--- src/rtl/cycle_steal_arbiter_if.sv ---
// Sequencer request port and single-port memory port of the erasable-memory arbiter.
// The arbiter takes the slave view; the sequencer/memory side takes the master view.
interface cycle_steal_arbiter_if #(
    parameter int ADDR_W = 12,
    parameter int DATA_W = 16
);
    logic              seq_req;
    logic              seq_we;
    logic [ADDR_W-1:0] seq_addr;
    logic [DATA_W-1:0] seq_wdata;
    logic              seq_gnt;
    logic              seq_rvalid;
    logic [DATA_W-1:0] seq_rdata;

    logic [ADDR_W-1:0] mem_addr;
    logic              mem_we;
    logic [DATA_W-1:0] mem_wdata;
    logic [DATA_W-1:0] mem_rdata;

    modport slave (
        input  seq_req, seq_we, seq_addr, seq_wdata, mem_rdata,
        output seq_gnt, seq_rvalid, seq_rdata, mem_addr, mem_we, mem_wdata
    );

    modport master (
        output seq_req, seq_we, seq_addr, seq_wdata, mem_rdata,
        input  seq_gnt, seq_rvalid, seq_rdata, mem_addr, mem_we, mem_wdata
    );
endinterface

--- src/rtl/cycle_steal_arbiter.sv ---
// Erasable-memory arbiter: serves sequencer accesses and steals cycles for PINC/MINC
// read-modify-write of counter cells, alternating fairly when both compete.
module cycle_steal_arbiter #(
    parameter int                ADDR_W   = 12,
    parameter int                DATA_W   = 16,
    parameter int                NCNT     = 8,
    parameter logic [ADDR_W-1:0] CNT_BASE = 12'h014
) (
    input  logic                     clk,
    input  logic                     rst_n,
    cycle_steal_arbiter_if.slave     bus,
    input  logic [NCNT-1:0]          cnt_pinc,
    input  logic [NCNT-1:0]          cnt_minc,
    output logic                     cnt_busy,
    output logic                     cnt_drop,
    output logic                     cntr_ovf,
    output logic [$clog2(NCNT)-1:0]  cntr_ovf_idx
);
    localparam int IDX_W = $clog2(NCNT);

    localparam logic [1:0] IDLE   = 2'd0;
    localparam logic [1:0] SEQ_RD = 2'd1;
    localparam logic [1:0] CNT_RD = 2'd2;
    localparam logic [1:0] CNT_WR = 2'd3;

    localparam logic [DATA_W-1:0] MOST_NEG = {1'b1, {(DATA_W-1){1'b0}}};
    localparam logic [DATA_W-1:0] MOST_POS = ~MOST_NEG;
    localparam logic [NCNT-1:0]   BIT0     = {{(NCNT-1){1'b0}}, 1'b1};

    logic [1:0]        state_q, state_d;
    logic [NCNT-1:0]   pinc_pend_q, pinc_pend_d;
    logic [NCNT-1:0]   minc_pend_q, minc_pend_d;
    logic              seq_turn_q, seq_turn_d;
    logic [DATA_W-1:0] result_q, result_d;
    logic [IDX_W-1:0]  idx_q, idx_d;
    logic              dir_q, dir_d;   // 1 = PINC, 0 = MINC
    logic              cnt_drop_q, cnt_drop_d;

    logic              any_pend;
    logic              svc_cnt;
    logic              svc_seq;
    logic [IDX_W-1:0]  pick_idx;
    logic              pick_dir;
    logic [NCNT-1:0]   clr_pinc;
    logic [NCNT-1:0]   clr_minc;

    assign any_pend = (|pinc_pend_q) | (|minc_pend_q);
    assign svc_cnt  = (state_q == IDLE) && any_pend && (!bus.seq_req || !seq_turn_q);
    assign svc_seq  = (state_q == IDLE) && bus.seq_req && !svc_cnt;

    // Lowest pending index wins; a cell never holds both flags, so PINC-first is implicit.
    always_comb begin
        // NOTE: every variable gets a default before any branch, so no latch is inferred.
        pick_idx = '0;
        pick_dir = 1'b0;
        for (int i = NCNT - 1; i >= 0; i--) begin
            if (pinc_pend_q[i] || minc_pend_q[i]) begin
                pick_idx = IDX_W'(i);
                pick_dir = pinc_pend_q[i];
            end
        end
    end

    assign clr_pinc = (svc_cnt &&  pick_dir) ? (BIT0 << pick_idx) : '0;
    assign clr_minc = (svc_cnt && !pick_dir) ? (BIT0 << pick_idx) : '0;

    // Service clears first, so a same-cycle pulse on the serviced cell re-arms it.
    always_comb begin
        pinc_pend_d = pinc_pend_q & ~clr_pinc;
        minc_pend_d = minc_pend_q & ~clr_minc;
        cnt_drop_d  = 1'b0;
        for (int i = 0; i < NCNT; i++) begin
            if (cnt_pinc[i] && !cnt_minc[i]) begin
                if (minc_pend_d[i]) begin
                    minc_pend_d[i] = 1'b0;
                end else begin
                    cnt_drop_d     = cnt_drop_d | pinc_pend_d[i];
                    pinc_pend_d[i] = 1'b1;
                end
            end else if (cnt_minc[i] && !cnt_pinc[i]) begin
                if (pinc_pend_d[i]) begin
                    pinc_pend_d[i] = 1'b0;
                end else begin
                    cnt_drop_d     = cnt_drop_d | minc_pend_d[i];
                    minc_pend_d[i] = 1'b1;
                end
            end
        end
    end

    always_comb begin
        state_d    = state_q;
        seq_turn_d = seq_turn_q;
        result_d   = result_q;
        idx_d      = idx_q;
        dir_d      = dir_q;
        case (state_q)
            IDLE: begin
                if (svc_cnt) begin
                    idx_d   = pick_idx;
                    dir_d   = pick_dir;
                    state_d = CNT_RD;
                end else if (svc_seq) begin
                    seq_turn_d = 1'b0;
                    if (!bus.seq_we) state_d = SEQ_RD;
                end
            end
            SEQ_RD: state_d = IDLE;
            CNT_RD: begin
                result_d = dir_q ? (bus.mem_rdata + DATA_W'(1)) : (bus.mem_rdata - DATA_W'(1));
                state_d  = CNT_WR;
            end
            CNT_WR: begin
                seq_turn_d = 1'b1;
                state_d    = IDLE;
            end
            default: state_d = IDLE;
        endcase
    end

    always_comb begin
        bus.mem_addr  = '0;
        bus.mem_we    = 1'b0;
        bus.mem_wdata = '0;
        if (svc_cnt) begin
            bus.mem_addr = CNT_BASE + ADDR_W'(pick_idx);
        end else if (svc_seq) begin
            bus.mem_addr  = bus.seq_addr;
            bus.mem_we    = bus.seq_we;
            bus.mem_wdata = bus.seq_we ? bus.seq_wdata : '0;
        end else if (state_q == CNT_WR) begin
            bus.mem_addr  = CNT_BASE + ADDR_W'(idx_q);
            bus.mem_we    = 1'b1;
            bus.mem_wdata = result_q;
        end
    end

    assign bus.seq_gnt    = svc_seq;
    assign bus.seq_rvalid = (state_q == SEQ_RD);
    assign bus.seq_rdata  = (state_q == SEQ_RD) ? bus.mem_rdata : '0;

    // Overflow is the signed wrap of the written-back value, seen only in CNT_WR.
    assign cntr_ovf     = (state_q == CNT_WR) &&
                          (dir_q ? (result_q == MOST_NEG) : (result_q == MOST_POS));
    assign cntr_ovf_idx = cntr_ovf ? idx_q : '0;
    assign cnt_drop     = cnt_drop_q;
    assign cnt_busy     = any_pend || (state_q == CNT_RD) || (state_q == CNT_WR);

    always_ff @(posedge clk) begin
        // NOTE: reset is synchronous, so it lives inside the clocked block and aborts any RMW.
        if (!rst_n) begin
            state_q     <= IDLE;
            pinc_pend_q <= '0;
            minc_pend_q <= '0;
            seq_turn_q  <= 1'b0;
            result_q    <= '0;
            idx_q       <= '0;
            dir_q       <= 1'b0;
            cnt_drop_q  <= 1'b0;
        end else begin
            // NOTE: non-blocking updates keep every flop sampling pre-edge values.
            state_q     <= state_d;
            pinc_pend_q <= pinc_pend_d;
            minc_pend_q <= minc_pend_d;
            seq_turn_q  <= seq_turn_d;
            result_q    <= result_d;
            idx_q       <= idx_d;
            dir_q       <= dir_d;
            cnt_drop_q  <= cnt_drop_d;
        end
    end
endmodule

--- src/flat_wrapper.sv ---
// flat-port wrapper written by rule: the top's interface ports become plain ports
module cycle_steal_arbiter_flat 
#(
    parameter int                ADDR_W   = 12,
    parameter int                DATA_W   = 16,
    parameter int                NCNT     = 8,
    parameter logic [ADDR_W-1:0] CNT_BASE = 12'h014
)
  (clk, rst_n, cnt_pinc, cnt_minc, cnt_busy, cnt_drop, cntr_ovf, cntr_ovf_idx, bus_seq_req, bus_seq_we, bus_seq_addr, bus_seq_wdata, bus_mem_rdata, bus_seq_gnt, bus_seq_rvalid, bus_seq_rdata, bus_mem_addr, bus_mem_we, bus_mem_wdata);
  cycle_steal_arbiter_if #(.ADDR_W(ADDR_W), .DATA_W(DATA_W)) bus_i ();
  input  logic clk;
  input  logic rst_n;
  input  logic [NCNT-1:0] cnt_pinc;
  input  logic [NCNT-1:0] cnt_minc;
  output logic cnt_busy;
  output logic cnt_drop;
  output logic cntr_ovf;
  output logic [$clog2(NCNT)-1:0] cntr_ovf_idx;
  input wire logic [$bits(bus_i.seq_req)-1:0] bus_seq_req;
  input wire logic [$bits(bus_i.seq_we)-1:0] bus_seq_we;
  input wire logic [$bits(bus_i.seq_addr)-1:0] bus_seq_addr;
  input wire logic [$bits(bus_i.seq_wdata)-1:0] bus_seq_wdata;
  input wire logic [$bits(bus_i.mem_rdata)-1:0] bus_mem_rdata;
  output wire logic [$bits(bus_i.seq_gnt)-1:0] bus_seq_gnt;
  output wire logic [$bits(bus_i.seq_rvalid)-1:0] bus_seq_rvalid;
  output wire logic [$bits(bus_i.seq_rdata)-1:0] bus_seq_rdata;
  output wire logic [$bits(bus_i.mem_addr)-1:0] bus_mem_addr;
  output wire logic [$bits(bus_i.mem_we)-1:0] bus_mem_we;
  output wire logic [$bits(bus_i.mem_wdata)-1:0] bus_mem_wdata;
  assign bus_i.seq_req = bus_seq_req;
  assign bus_i.seq_we = bus_seq_we;
  assign bus_i.seq_addr = bus_seq_addr;
  assign bus_i.seq_wdata = bus_seq_wdata;
  assign bus_i.mem_rdata = bus_mem_rdata;
  assign bus_seq_gnt = bus_i.seq_gnt;
  assign bus_seq_rvalid = bus_i.seq_rvalid;
  assign bus_seq_rdata = bus_i.seq_rdata;
  assign bus_mem_addr = bus_i.mem_addr;
  assign bus_mem_we = bus_i.mem_we;
  assign bus_mem_wdata = bus_i.mem_wdata;
  cycle_steal_arbiter #(.ADDR_W(ADDR_W), .DATA_W(DATA_W), .NCNT(NCNT), .CNT_BASE(CNT_BASE)) u_core (.clk(clk), .rst_n(rst_n), .bus(bus_i), .cnt_pinc(cnt_pinc), .cnt_minc(cnt_minc), .cnt_busy(cnt_busy), .cnt_drop(cnt_drop), .cntr_ovf(cntr_ovf), .cntr_ovf_idx(cntr_ovf_idx));
endmodule
--- config.mk ---
export PLATFORM = ihp-sg13g2
export DESIGN_NAME = cycle_steal_arbiter_flat
export DESIGN_NICKNAME = d
export VERILOG_FILES = /design/src/rtl/cycle_steal_arbiter_if.sv /design/src/rtl/cycle_steal_arbiter.sv /design/src/flat_wrapper.sv
export SDC_FILE = /design/constraint.sdc
export NUM_CORES = 1
export LEC_CHECK = 0
export BUFFER_PORTS_ARGS = -buffer_cell sg13g2_buf_2
export CAP_MARGIN = 20
export CORE_AREA = 18 18 143 146
export CTS_CLUSTER_SIZE = 8
export DETAILED_ROUTE_END_ITERATION = 8
export DIE_AREA = 0 0 161 164
export PLACE_DENSITY = 0.64
export REMOVE_ABC_BUFFERS = 1
export SKIP_CTS_REPAIR_TIMING = 1
export SYNTH_ARGS = -nofsm -noshare
export SYNTH_HDL_FRONTEND = slang
export SYNTH_SLANG_ARGS = --single-unit
--- constraint.sdc ---
create_clock -name clk -period 5.4 [get_ports clk]
set_clock_uncertainty 0.05 [all_clocks]
set_input_delay 0.81 -clock clk [delete_from_list [all_inputs] [get_ports clk]]
set_output_delay 0.81 -clock clk [all_outputs]
set_load 0.05 [all_outputs]
==> results of run 1 <==
## cells by family (layout without fill, tap and decap cells)
kind of cell	count (synthesis)	after routing
AOI/OAI and AO/OA	107	107
xor gates and xnor gates	18	18
buffers and inverters	72	181
DFF	40	40
muxes	5	5
other	1	40
and+or+nand+nor	237	237
## state kept, by name (all words and copies together) (netlist names)
register	flops
u_core.cnt_drop	1
u_core.dir_q	1
u_core.idx_q	3
u_core.minc_pend_q	8
u_core.pinc_pend_q	8
u_core.result_q	16
u_core.seq_turn_q	1
u_core.state_q	2
## placed cells by master, fill, tap and decap left out, types with 5 or more instances in the layout
| cell type | instances |
|---|---|
| dfrbpq_1 | 40 |
| or2_1 | 14 |
| inv_1 | 35 |
| nand3_1 | 18 |
| nor2_1 | 53 |
| mux2_1 | 5 |
| o21ai_1 | 28 |
| nand4_1 | 11 |
| xnor2_1 | 15 |
| nor4_1 | 7 |
| buf_4 | 9 |
| nand2b_1 | 17 |
| and2_1 | 42 |
| buf_2 | 116 |
| tiehi | 40 |
| buf_1 | 20 |
| nor3_1 | 14 |
| nand2_1 | 34 |
| a221oi_1 | 5 |
| nor2b_1 | 9 |
| a21oi_1 | 44 |
| and4_1 | 7 |
| a22oi_1 | 22 |
| a21o_1 | 8 |
## synth_stat cells, drive strengths merged
cell type	n	area share [%]
nand2	34	4.1
a21oi	44	6.6
tiehi	1	0.12
xor2	3	0.72
dfrbpq	40	32
or2	14	2.1
and3	1	0.21
buf	36	6.2
nand4	11	2.0
and4	7	1.7
a221oi	5	1.2
nand3	18	2.7
nor4	9	2.0
nor2	53	6.3
a21o	8	1.7
and2	42	6.3
a22oi	22	3.9
nor2b	9	1.3
nor3	16	2.6
mux2	5	1.5
or3	2	0.42
nand3b	3	0.63
xnor2	15	3.6
o21ai	28	4.2
nand2b	18	2.8
inv	36	3.2
## area by class of cell
class,count,area share [%]
multi-input combinational,367,48.45
sequential,40,26.75
timing repair buffer,136,16.35
tie,40,3.963
inverter,36,2.700
clock buffer,9,1.784
## worst max-delay path, cell delays in order
cell and delay, ns:
buf_2 0.06, nand2_1 0.10, and2_1 0.18, o21ai_1 0.20, nand3_1 0.30, inv_2 0.12
and2_1 0.21, buf_1 0.19, a22oi_1 0.09, inv_1 0.05, buf_2 0.14
## path summary, 6_finish.rpt
check,depth (start not counted),slack (ns),end
hold reg to reg,2,0.26,u_core.seq_turn_q$_SDFFE_PN0P_
setup reg to reg,9,3.59,u_core.cnt_drop$_SDFF_PN0_
setup / recovery,11,2.08,bus_mem_wdata[4]
hold / removal,2,0.26,u_core.seq_turn_q$_SDFFE_PN0P_
## metrics by stage
stage          instances  worst slack, ns  utilization (%)
4_1_cts              628            2.085            47.23
3_5_place_dp         619            2.090            46.39
5_1_grt              628            1.848            47.23
2_1_floorplan        483            2.387                -
3_3_place_gp         619            2.203            46.39
6_report             628            2.079            47.23
## power breakdown
group          switching, mW  internal, mW
clock network         0.0671        0.0611
logic                  0.203         0.108
registers             0.0240         0.446
## layer usage
metal	part of all wire (%)	wire, um	vias up	GRT usage (%)
Metal2	52	7549	1541	18.95
Metal1	-	-	1906	-
Metal5	0	0	-	0
Metal4	1.5	220	0	0.08820
Metal3	46	6751	53	12.03
==> metrics.md, run 1 <==
| Metric | Value |
|---|---|
| Status | `complete, no violations` |
| Seq/Total Area, Yosys | `32.18%` |
| Syn avg cell area | `12.69 sq um` |
| CTS tree | `done` |
| Tap cells | `0` |
| Clock Latency Late Sink | `0.23 ns` |
| Iteration count of the initial detailed-routing pass | `4` |
| Initial antenna violation count | `0` |
| Maximum root-to-sink buffer count | `2` |
| Synth Cell Area | `6091 sq um` |
| 1st-iter DRT viols | `158` |
| Max_slew headroom | `84.39%` |
| Vias in the first global route | `3603` |
| H-Tree Depth | `3` |
| P_leak | `537.0 nW` |
| Die area | `26400 sq um` |
| Starting Density | `39.28%` |
| Hold path start | `u_core.seq_turn_q$_SDFFE_PN0P_` |
| Final ANT Viol Nets | `0` |
| Aggregate global-route resource usage | `7.541%` |
| Fmax | `301.1 MHz` |
| Worst EP arrival | `2.46 ns` |
| Pin count of the biggest net entering global routing | `9` |
| CP startpoint kind | `input pin` |
| Area of the multi-input gates | `about 3500 sq um` |
| CP startpoint | `bus_seq_req` |
| I/O Pins | `117` |
| CTS Buf Count | `9` |
| Cell area power density | `124.2 nW/um^2` |
| Area Overhead vs Synth | `20.26%` |
| Proportion of synthesized area in mux cells | `1.490%` |
| Setup violators final | `0` |
| WP data required | `4.54 ns` |
| Register area | `1960 sq um` |
| Clock Sinks | `40` |
| Vias/cell | `5.573` |
| Largest family of logic cells by synthesized area | `simple AND/OR/NAND/NOR gates` |
| Cell count after synthesis | `480` |
| Post-synth cell types | `34` |
| CP Class | `in -> out` |
| Pwr Total | `about 0.9 mW` |
| Final Instance Area | `7325 sq um` |
| VDD IR-drop max | `roughly 1700 uV` |
| Final net count | `694` |
| DP Area | `between 7000 and 8000 sq um` |
| Detailed Place HPWL | `12.25 mm` |
| Fillers | `997` |
| Crit path time final | `3.321 ns` |
| Crit Path Max Fanout | `8` |
| IO buf count | `116` |
| First-pass GRT wire length | `22.78 mm` |
| Max Slew Vio Count | `0` |
| Max-fanout violation count | `0` |
| Global route overflow | `0` |
| Worst Tran Pin Value | `0.3914 ns` |
| Reg-to-Reg Start | `u_core.pinc_pend_q[6]$_SDFF_PN0_` |
| Complex-gate fraction of the synthesized area | `between 10% and 20%` |
| Core region area | `15510 sq um` |
| Fin. Hold Viols | `0` |
| Register bit total from synthesis | `40` |
| GPL Wtd Cong | `~0.55` |
| Final worst path period share | `between 60% and 70%` |
| Die Ht | `164 um` |
| Reg clk slew, reported paths | `0.05 ns` |
| Post-Route Setup TNS | `0 ns` |
| HP Class | `reg -> reg` |
| WHS | `0.2632 ns` |
| Crit. End Element | `output port` |
| Vias | `3500` |
| Drt drc | `0` |
| Row cnt | `33` |
| Xor/xnor cell area share of the yosys netlist | `4.290%` |
| Final WL | `around 15 mm` |
| Avg WL per Cell | `23.12 um` |
| RSZ-0062 raised after global routing | `no` |
| Ys Warns | `1` |
| Root Buffer | `buf_4` |
| Die W | `161 um` |
| Inserted Diodes | `0` |
| Fraction of layout cells with a size suffix above 1 | `around a fifth` |
| Simple-gate share of the synthesized area | `34.98%` |
| Max Cap Viol | `0` |
(Power assumes the default switching activity.)
==> inputs of run 2 (changes only) <==
==> constraint.sdc (replaced) <==
create_clock -name clk -period 3.4 [get_ports clk]
set_clock_uncertainty 0.05 [all_clocks]
set_input_delay 0.51 -clock clk [delete_from_list [all_inputs] [get_ports clk]]
set_output_delay 0.51 -clock clk [all_outputs]
set_load 0.05 [all_outputs]
==> run 2 against run 1 <==
  * Sequential share of layout area is essentially flat
  * Setup slack got worse by 1.5 ns
  * Clock power increased by 56%
  * Hold slack about the same
  * Critical endpoint is now bus_mem_wdata[14]
  * Routed wire length decreased by 0.36%
  * Register-to-register slack got worse by 2.0 ns
==> metrics.md, run 2 (same netlist as run 1, synthesis figures left out) <==
| Metric | Value |
|---|---|
| CP cell instances | `or2_1 > or2_1 > nand2b_2 > o21ai_1 > nand3_1 > inv_2 > and2_1 > buf_1 > a22oi_1 > inv_1 > buf_2` |
| GRT Metal4 Usage | `0% (-0.088 points)` |
| Max-fanout violation count | `0 (unchanged)` |
| WHS | `0.2633 ns (+0.00002800 ns)` |
| Clock Latency Late Sink | `0.23 ns (about the same)` |
| Starting Density | `39.28% (unchanged)` |
| 1st-iter DRT viols | `132 (-16%)` |
| Status | `complete, no violations` |
| Metal3 usage | `12.20% (+0.17 points)` |
| Number of flip-flops in the largest register | `16 (unchanged)` |
| CP startpoint kind | `flip-flop` |
| Non-filler instance count after layout | `629 (+0.16%)` |
| Setup violators final | `0 (unchanged)` |
| Worst stage delay on the critical path | `0.33 ns (+0.03 ns)` |
| Sw Share | `32.01% (-0.30 points)` |
| Crit. End Element | `output port` |
| IO buf count | `116 (unchanged)` |
| CTS Buf Count | `9 (unchanged)` |
| Core region area | `15510 sq um (unchanged)` |
| RSZ-0062 raised after global routing | `no` |
| Aggregate global-route resource usage | `7.488% (-0.053 points)` |
| Switch Pwr | `0.4603 mW (+57%)` |
| Fmax | `between 300 and 400 MHz` |
| Area of the multi-input gates | `3549 sq um (unchanged)` |
| Critical path's slowest cell | `o21ai_1` |
| Area Overhead vs Synth | `20.38% (about the same)` |
| Inserted Diodes | `0 (unchanged)` |
| Vias in the first global route | `3570 (-0.92%)` |
| Top reg by flops | `u_core.result_q` |
| CP Class | `reg -> out` |
| Fillers | `985 (-1.2%)` |
| Worst EP arrival | `2.28 ns (-0.18 ns)` |
| Global route overflow | `0 (unchanged)` |
| Register area | `1960 sq um (unchanged)` |
| Maximum root-to-sink buffer count | `2 (unchanged)` |
| Die W | `161 um (unchanged)` |
| P_leak | `538.0 nW (+0.17%)` |
| Final net count | `695 (+0.14%)` |
| Placed Instances | `620 (+0.16%)` |
| H-Tree Depth | `3 (unchanged)` |
| Pin count of the biggest net entering global routing | `9 (unchanged)` |
| Most common cell after layout, fill and taps aside | `buf_2` |
| Combinational share of power | `34.1% (about the same)` |
| Final WL | `14.47 mm (-0.36%)` |
| Drt drc | `0 (unchanged)` |
| Sequential share of power | `51.9% (+0.3 points)` |
| Vias | `3517 (+0.49%)` |
| I/O Pins | `117 (unchanged)` |
| Fin. Hold Viols | `0 (unchanged)` |
| Clock network fraction of design power | `14.0% (about the same)` |
| CTS tree | `done` |
| Crit Path Max Fanout | `8 (unchanged)` |
| Pwr Total | `1.438 mW (+58%)` |
| Detailed Place HPWL | `12.30 mm (+0.44%)` |
| Tap cells | `0 (unchanged)` |
| Commonest non-fill, non-tap cells in the layout | `116 x buf_2, 53 x nor2_1, 44 x a21oi_1` |
| Cell area power density | `196.2 nW/um^2 (+58%)` |
| Die Ht | `164 um (unchanged)` |
| Crit path time final | `2.836 ns` |
| Max Slew Vio Count | `0 (unchanged)` |
| Final ANT Viol Nets | `0 (unchanged)` |
| Reg clk slew, reported paths | `0.04 ns (about the same)` |
| Max_slew headroom | `85.15% (+0.76 points)` |
| Row cnt | `33 (unchanged)` |
| VDD IR-drop max | `5087 uV (+200%)` |
| WP data required | `2.84 ns (-1.70 ns)` |
| Root Buffer | `buf_4` |
| GPL Wtd Cong | `0.5448 (-0.47%)` |
| Final worst path period share | `83.41%` |
| Most frequent CP cell | `or2_1` |
| Die area | `26400 sq um (unchanged)` |
| Post-Route Setup TNS | `0 ns (unchanged)` |
| Clock Sinks | `40 (unchanged)` |
| Avg WL per Cell | `23.00 um (-0.52%)` |
| Int Pwr | `0.9775 mW (+59%)` |
| Grt Metal2 use | `18.56% (-0.39 points)` |
| Vias/cell | `5.591 (+0.33%)` |
| HP Class | `reg -> reg` |
| Largest registers | `u_core.result_q: 16 flops, u_core.minc_pend_q: 8 flops, u_core.pinc_pend_q: 8 flops` |
| Iteration count of the initial detailed-routing pass | `4 (unchanged)` |
| First-pass GRT wire length | `22.71 mm (-0.32%)` |
| CP delay by family, top | `simple AND/OR/NAND/NOR gates` |
| Worst Tran Pin Value | `0.3723 ns (-0.01908 ns)` |
| Fraction of layout cells with a size suffix above 1 | `20.83% (-0.033 points)` |
| CP Buf/Inv Count | `4 (-1)` |
| Initial antenna violation count | `0 (unchanged)` |
| Max Cap Viol | `0 (unchanged)` |
| Top Usage Layer GRT | `Metal2` |
-- run 2: cell types whose count changed in the layout (fill, tap and decap cells not counted), sizes merged --
cell and change:
buf +1
-- run 2: cell type report --
type,instances,area share (%)
flip-flops and latches,40,26.73
repair buffers,137,16.43
clock buffers,9,1.782
inverters,36,2.697
tie cells,40,3.959
multi-input cells,367,48.40
-- run 2: metal layers --
layer,up-vias,wire length (um)
Metal2,1571,7405
Metal5,-,0
Metal3,36,6817
Metal1,1910,-
Metal4,0,246
-- run 2: worst register-to-register path: stages, from the launching register on --
cell and delay (ns):
dfrbpq_1 0.24, nand2b_1 0.12, a221oi_1 0.15, o21ai_1 0.15, buf_1 0.16, a21o_1 0.21, o21ai_1 0.25, nor3_1 0.10
nor4_1 0.18, a21oi_1 0.11
-- run 2: per-stage QoR --
stage,worst slack [ns],instance area (sq um),util [%]
global route,0.2960,7332,47.28
detailed placement,0.7221,7201,46.44
CTS,0.4802,7332,47.28
finish,0.5639,7332,47.28
global placement,0.8715,7201,46.44
floorplan,0.9870,5997,-
-- run 2: power groups by stage --
stage / sequential, mW / combinational, mW / clock [mW]
detailed placement: 0.755 / 0.491 / 0
finish: 0.746 / 0.491 / 0.201
global route: 0.753 / 0.541 / 0.225
global placement: 0.754 / 0.484 / 0
floorplan: 0.748 / 0.332 / 0
CTS: 0.747 / 0.493 / 0.208
-- run 2: worst paths after layout --
path,cells past startpoint,slack [ns],start,endpoint
setup / recovery,11,0.56,u_core.minc_pend_q[4]$_SDFF_PP0_,bus_mem_wdata[14]
hold / removal,2,0.26,u_core.idx_q[1]$_SDFFE_PN0P_,u_core.idx_q[1]$_SDFFE_PN0P_
setup reg to reg,9,1.57,u_core.minc_pend_q[6]$_SDFF_PP0_,u_core.cnt_drop$_SDFF_PN0_
hold reg to reg,2,0.26,u_core.idx_q[1]$_SDFFE_PN0P_,u_core.idx_q[1]$_SDFFE_PN0P_
==> inputs of run 3 (changes only) <==
--- a/config.mk
+++ b/config.mk
@@ -11,7 +11,7 @@
 export CTS_CLUSTER_SIZE = 8
 export DETAILED_ROUTE_END_ITERATION = 8
 export DIE_AREA = 0 0 161 164
-export PLACE_DENSITY = 0.64
+export PLACE_DENSITY = 0.66
 export REMOVE_ABC_BUFFERS = 1
 export SKIP_CTS_REPAIR_TIMING = 1
 export SYNTH_ARGS = -nofsm -noshare
==> constraint.sdc (replaced) <==
create_clock -name clk -period 2.6 [get_ports clk]
set_clock_uncertainty 0.05 [all_clocks]
set_input_delay 0.39 -clock clk [delete_from_list [all_inputs] [get_ports clk]]
set_output_delay 0.39 -clock clk [all_outputs]
set_load 0.05 [all_outputs]
==> run 3 against run 2 <==
  * Final cell count rose by 0.64%
  * Core utilization is 0.23 points higher
  * Clock power grew 33%
  * Via count is 1.1% higher
==> metrics.md, run 3 (same netlist as run 1, synthesis figures left out) <==
| Metric | Value |
|---|---|
| Status | `complete, no violations` |
| Final worst path period share | `92.64%` |
| VDD IR-drop max | `2825 uV (-44%)` |
| Vias in the first global route | `3559 (-0.31%)` |
| Most common cell after layout, fill and taps aside | `buf_2` |
| Starting Density | `39.28% (unchanged)` |
| Area Overhead vs Synth | `20.97%` |
| Avg WL per Cell | `22.66 um (-1.5%)` |
| Max Slew Vio Count | `0 (unchanged)` |
| Core region area | `15510 sq um (unchanged)` |
| Inserted Diodes | `0 (unchanged)` |
| Initial antenna violation count | `0 (unchanged)` |
| Hold path depth | `2 (unchanged)` |
| GPL Wtd Cong | `0.5438 (-0.18%)` |
| Detailed Place HPWL | `12.06 mm (-2.0%)` |
| CP startpoint kind | `flip-flop` |
| Aggregate global-route resource usage | `7.344% (-0.14 points)` |
| IO buf count | `116 (unchanged)` |
| Top reg by flops | `u_core.result_q` |
| CTS Buf Count | `9 (unchanged)` |
| Critical path's slowest cell | `dfrbpq_1` |
| Worst Tran Pin Value | `0.3249 ns (-0.04746 ns)` |
| Fmax | `between 400 and 500 MHz` |
| CTS tree | `done` |
| Cell area power density | `257.2 nW/um^2 (+31%)` |
| Post-Route Setup TNS | `0 ns (unchanged)` |
| 1st-iter DRT viols | `152 (+15%)` |
| Largest registers | `u_core.result_q: 16 flops, u_core.minc_pend_q: 8 flops, u_core.pinc_pend_q: 8 flops` |
| DP Area | `7209 sq um (+0.10%)` |
| P_leak | `533.0 nW (-0.91%)` |
| Root Buffer | `buf_4` |
| Crit path time final | `2.409 ns` |
| H-Tree Depth | `3 (unchanged)` |
| Die W | `161 um (unchanged)` |
| R2R depth | `9 (unchanged)` |
| Vias | `3556 (+1.1%)` |
| Row cnt | `33 (unchanged)` |
| Max-fanout violation count | `0 (unchanged)` |
| Max Cap Viol | `0 (unchanged)` |
| First-pass GRT wire length | `22.26 mm (-2.0%)` |
| Pin count of the biggest net entering global routing | `9 (unchanged)` |
| Fin. Hold Viols | `0 (unchanged)` |
| Setup violators final | `0 (unchanged)` |
| Die area | `26400 sq um (unchanged)` |
| Most frequent CP cell | `or2_1` |
| I/O Pins | `117 (unchanged)` |
| Worst EP arrival | `1.97 ns (-0.31 ns)` |
| WP data required | `2.16 ns (-0.68 ns)` |
| Final Instance Area | `7368 sq um (+0.49%)` |
| Max_slew headroom | `87.04% (+1.9 points)` |
| Final WL | `14.34 mm (-0.87%)` |
| RSZ-0062 raised after global routing | `no` |
| Crit path depth | `12 (+1)` |
| Worst stage delay on the critical path | `0.23 ns (-0.10 ns)` |
| Fraction of layout cells with a size suffix above 1 | `20.85% (+0.026 points)` |
| Global route overflow | `0 (unchanged)` |
| Crit Path Max Fanout | `8 (unchanged)` |
| Reg clk slew, reported paths | `0.04 ns (about the same)` |
| CP Class | `reg -> out` |
| Tap cells | `0 (unchanged)` |
| Number of flip-flops in the largest register | `16 (unchanged)` |
| CP cell instances | `or2_1 > or2_1 > nand2b_2 > o21ai_1 > nand3_1 > buf_4 > inv_2 > and2_1 > buf_1 > a22oi_1 > inv_1 > buf_2` |
| Final ANT Viol Nets | `0 (unchanged)` |
| Drt drc | `0 (unchanged)` |
| CP Buf/Inv Count | `5 (+1)` |
| Final net count | `699 (+0.58%)` |
| Vias/cell | `5.618 (+0.47%)` |
| Die Ht | `164 um (unchanged)` |
| CP delay by family, top | `simple AND/OR/NAND/NOR gates` |
| Commonest non-fill, non-tap cells in the layout | `116 x buf_2, 53 x nor2_1, 44 x a21oi_1` |
| Clock Latency Late Sink | `0.23 ns (about the same)` |
| Crit. End Element | `output port` |
| Iteration count of the initial detailed-routing pass | `4 (unchanged)` |
| HP Class | `reg -> reg` |
| Clock Sinks | `40 (unchanged)` |
| Maximum root-to-sink buffer count | `2 (unchanged)` |
-- run 3: report_power, final --
part           total [mW]  switching [mW]  internal [mW]
clock               0.268           0.140          0.127
combinational       0.652           0.421          0.231
sequential          0.976          0.0498          0.926
total                1.90           0.611           1.28
-- run 3: metrics by stage --
step	power (mW)	hold slack, ns	util [%]	setup slack (ns)	instances
6_report	1.895	0.2647	47.51	0.1915	633
5_1_grt	1.999	0.2868	47.51	0.008893	633
4_1_cts	1.901	0.2699	47.33	0.08056	630
3_5_place_dp	1.632	0.2569	46.48	0.3501	621
3_3_place_gp	1.621	0.2613	46.48	0.4637	621
2_1_floorplan	1.413	0.2361	-	0.3095	483
-- run 3: final cells by class --
type	count	area [sq um]
fillers	997	8139
multi-input cells	367	3549
flip-flops and latches	40	1960
repair buffers	141	1241
tie cells	40	290.3
inverters	36	197.8
clock buffers	9	130.6
-- run 3: worst min-delay path, stage by stage, from the launching register on --
cell and delay [ns]:
dfrbpq_1 0.18, a21oi_1 0.07, nor2_1 0.03
-- run 3: path summary, 6_finish.rpt --
path / startpoint / endpoint / slack [ns]
worst min register to register: u_core.seq_turn_q$_SDFFE_PN0P_ / u_core.seq_turn_q$_SDFFE_PN0P_ / 0.26
worst min-delay path: u_core.seq_turn_q$_SDFFE_PN0P_ / u_core.seq_turn_q$_SDFFE_PN0P_ / 0.26
worst max register to register: u_core.pinc_pend_q[2]$_SDFF_PN0_ / u_core.cnt_drop$_SDFF_PN0_ / 0.83
worst max-delay path: u_core.minc_pend_q[4]$_SDFF_PP0_ / bus_mem_wdata[3] / 0.19
-- run 3: layer usage --
metal	GRT usage (%)	vias up	wire (um)
Metal4	0.1764	0	296
Metal5	0	-	0
Metal3	11.53	56	6471
Metal2	18.61	1581	7575
Metal1	-	1919	-
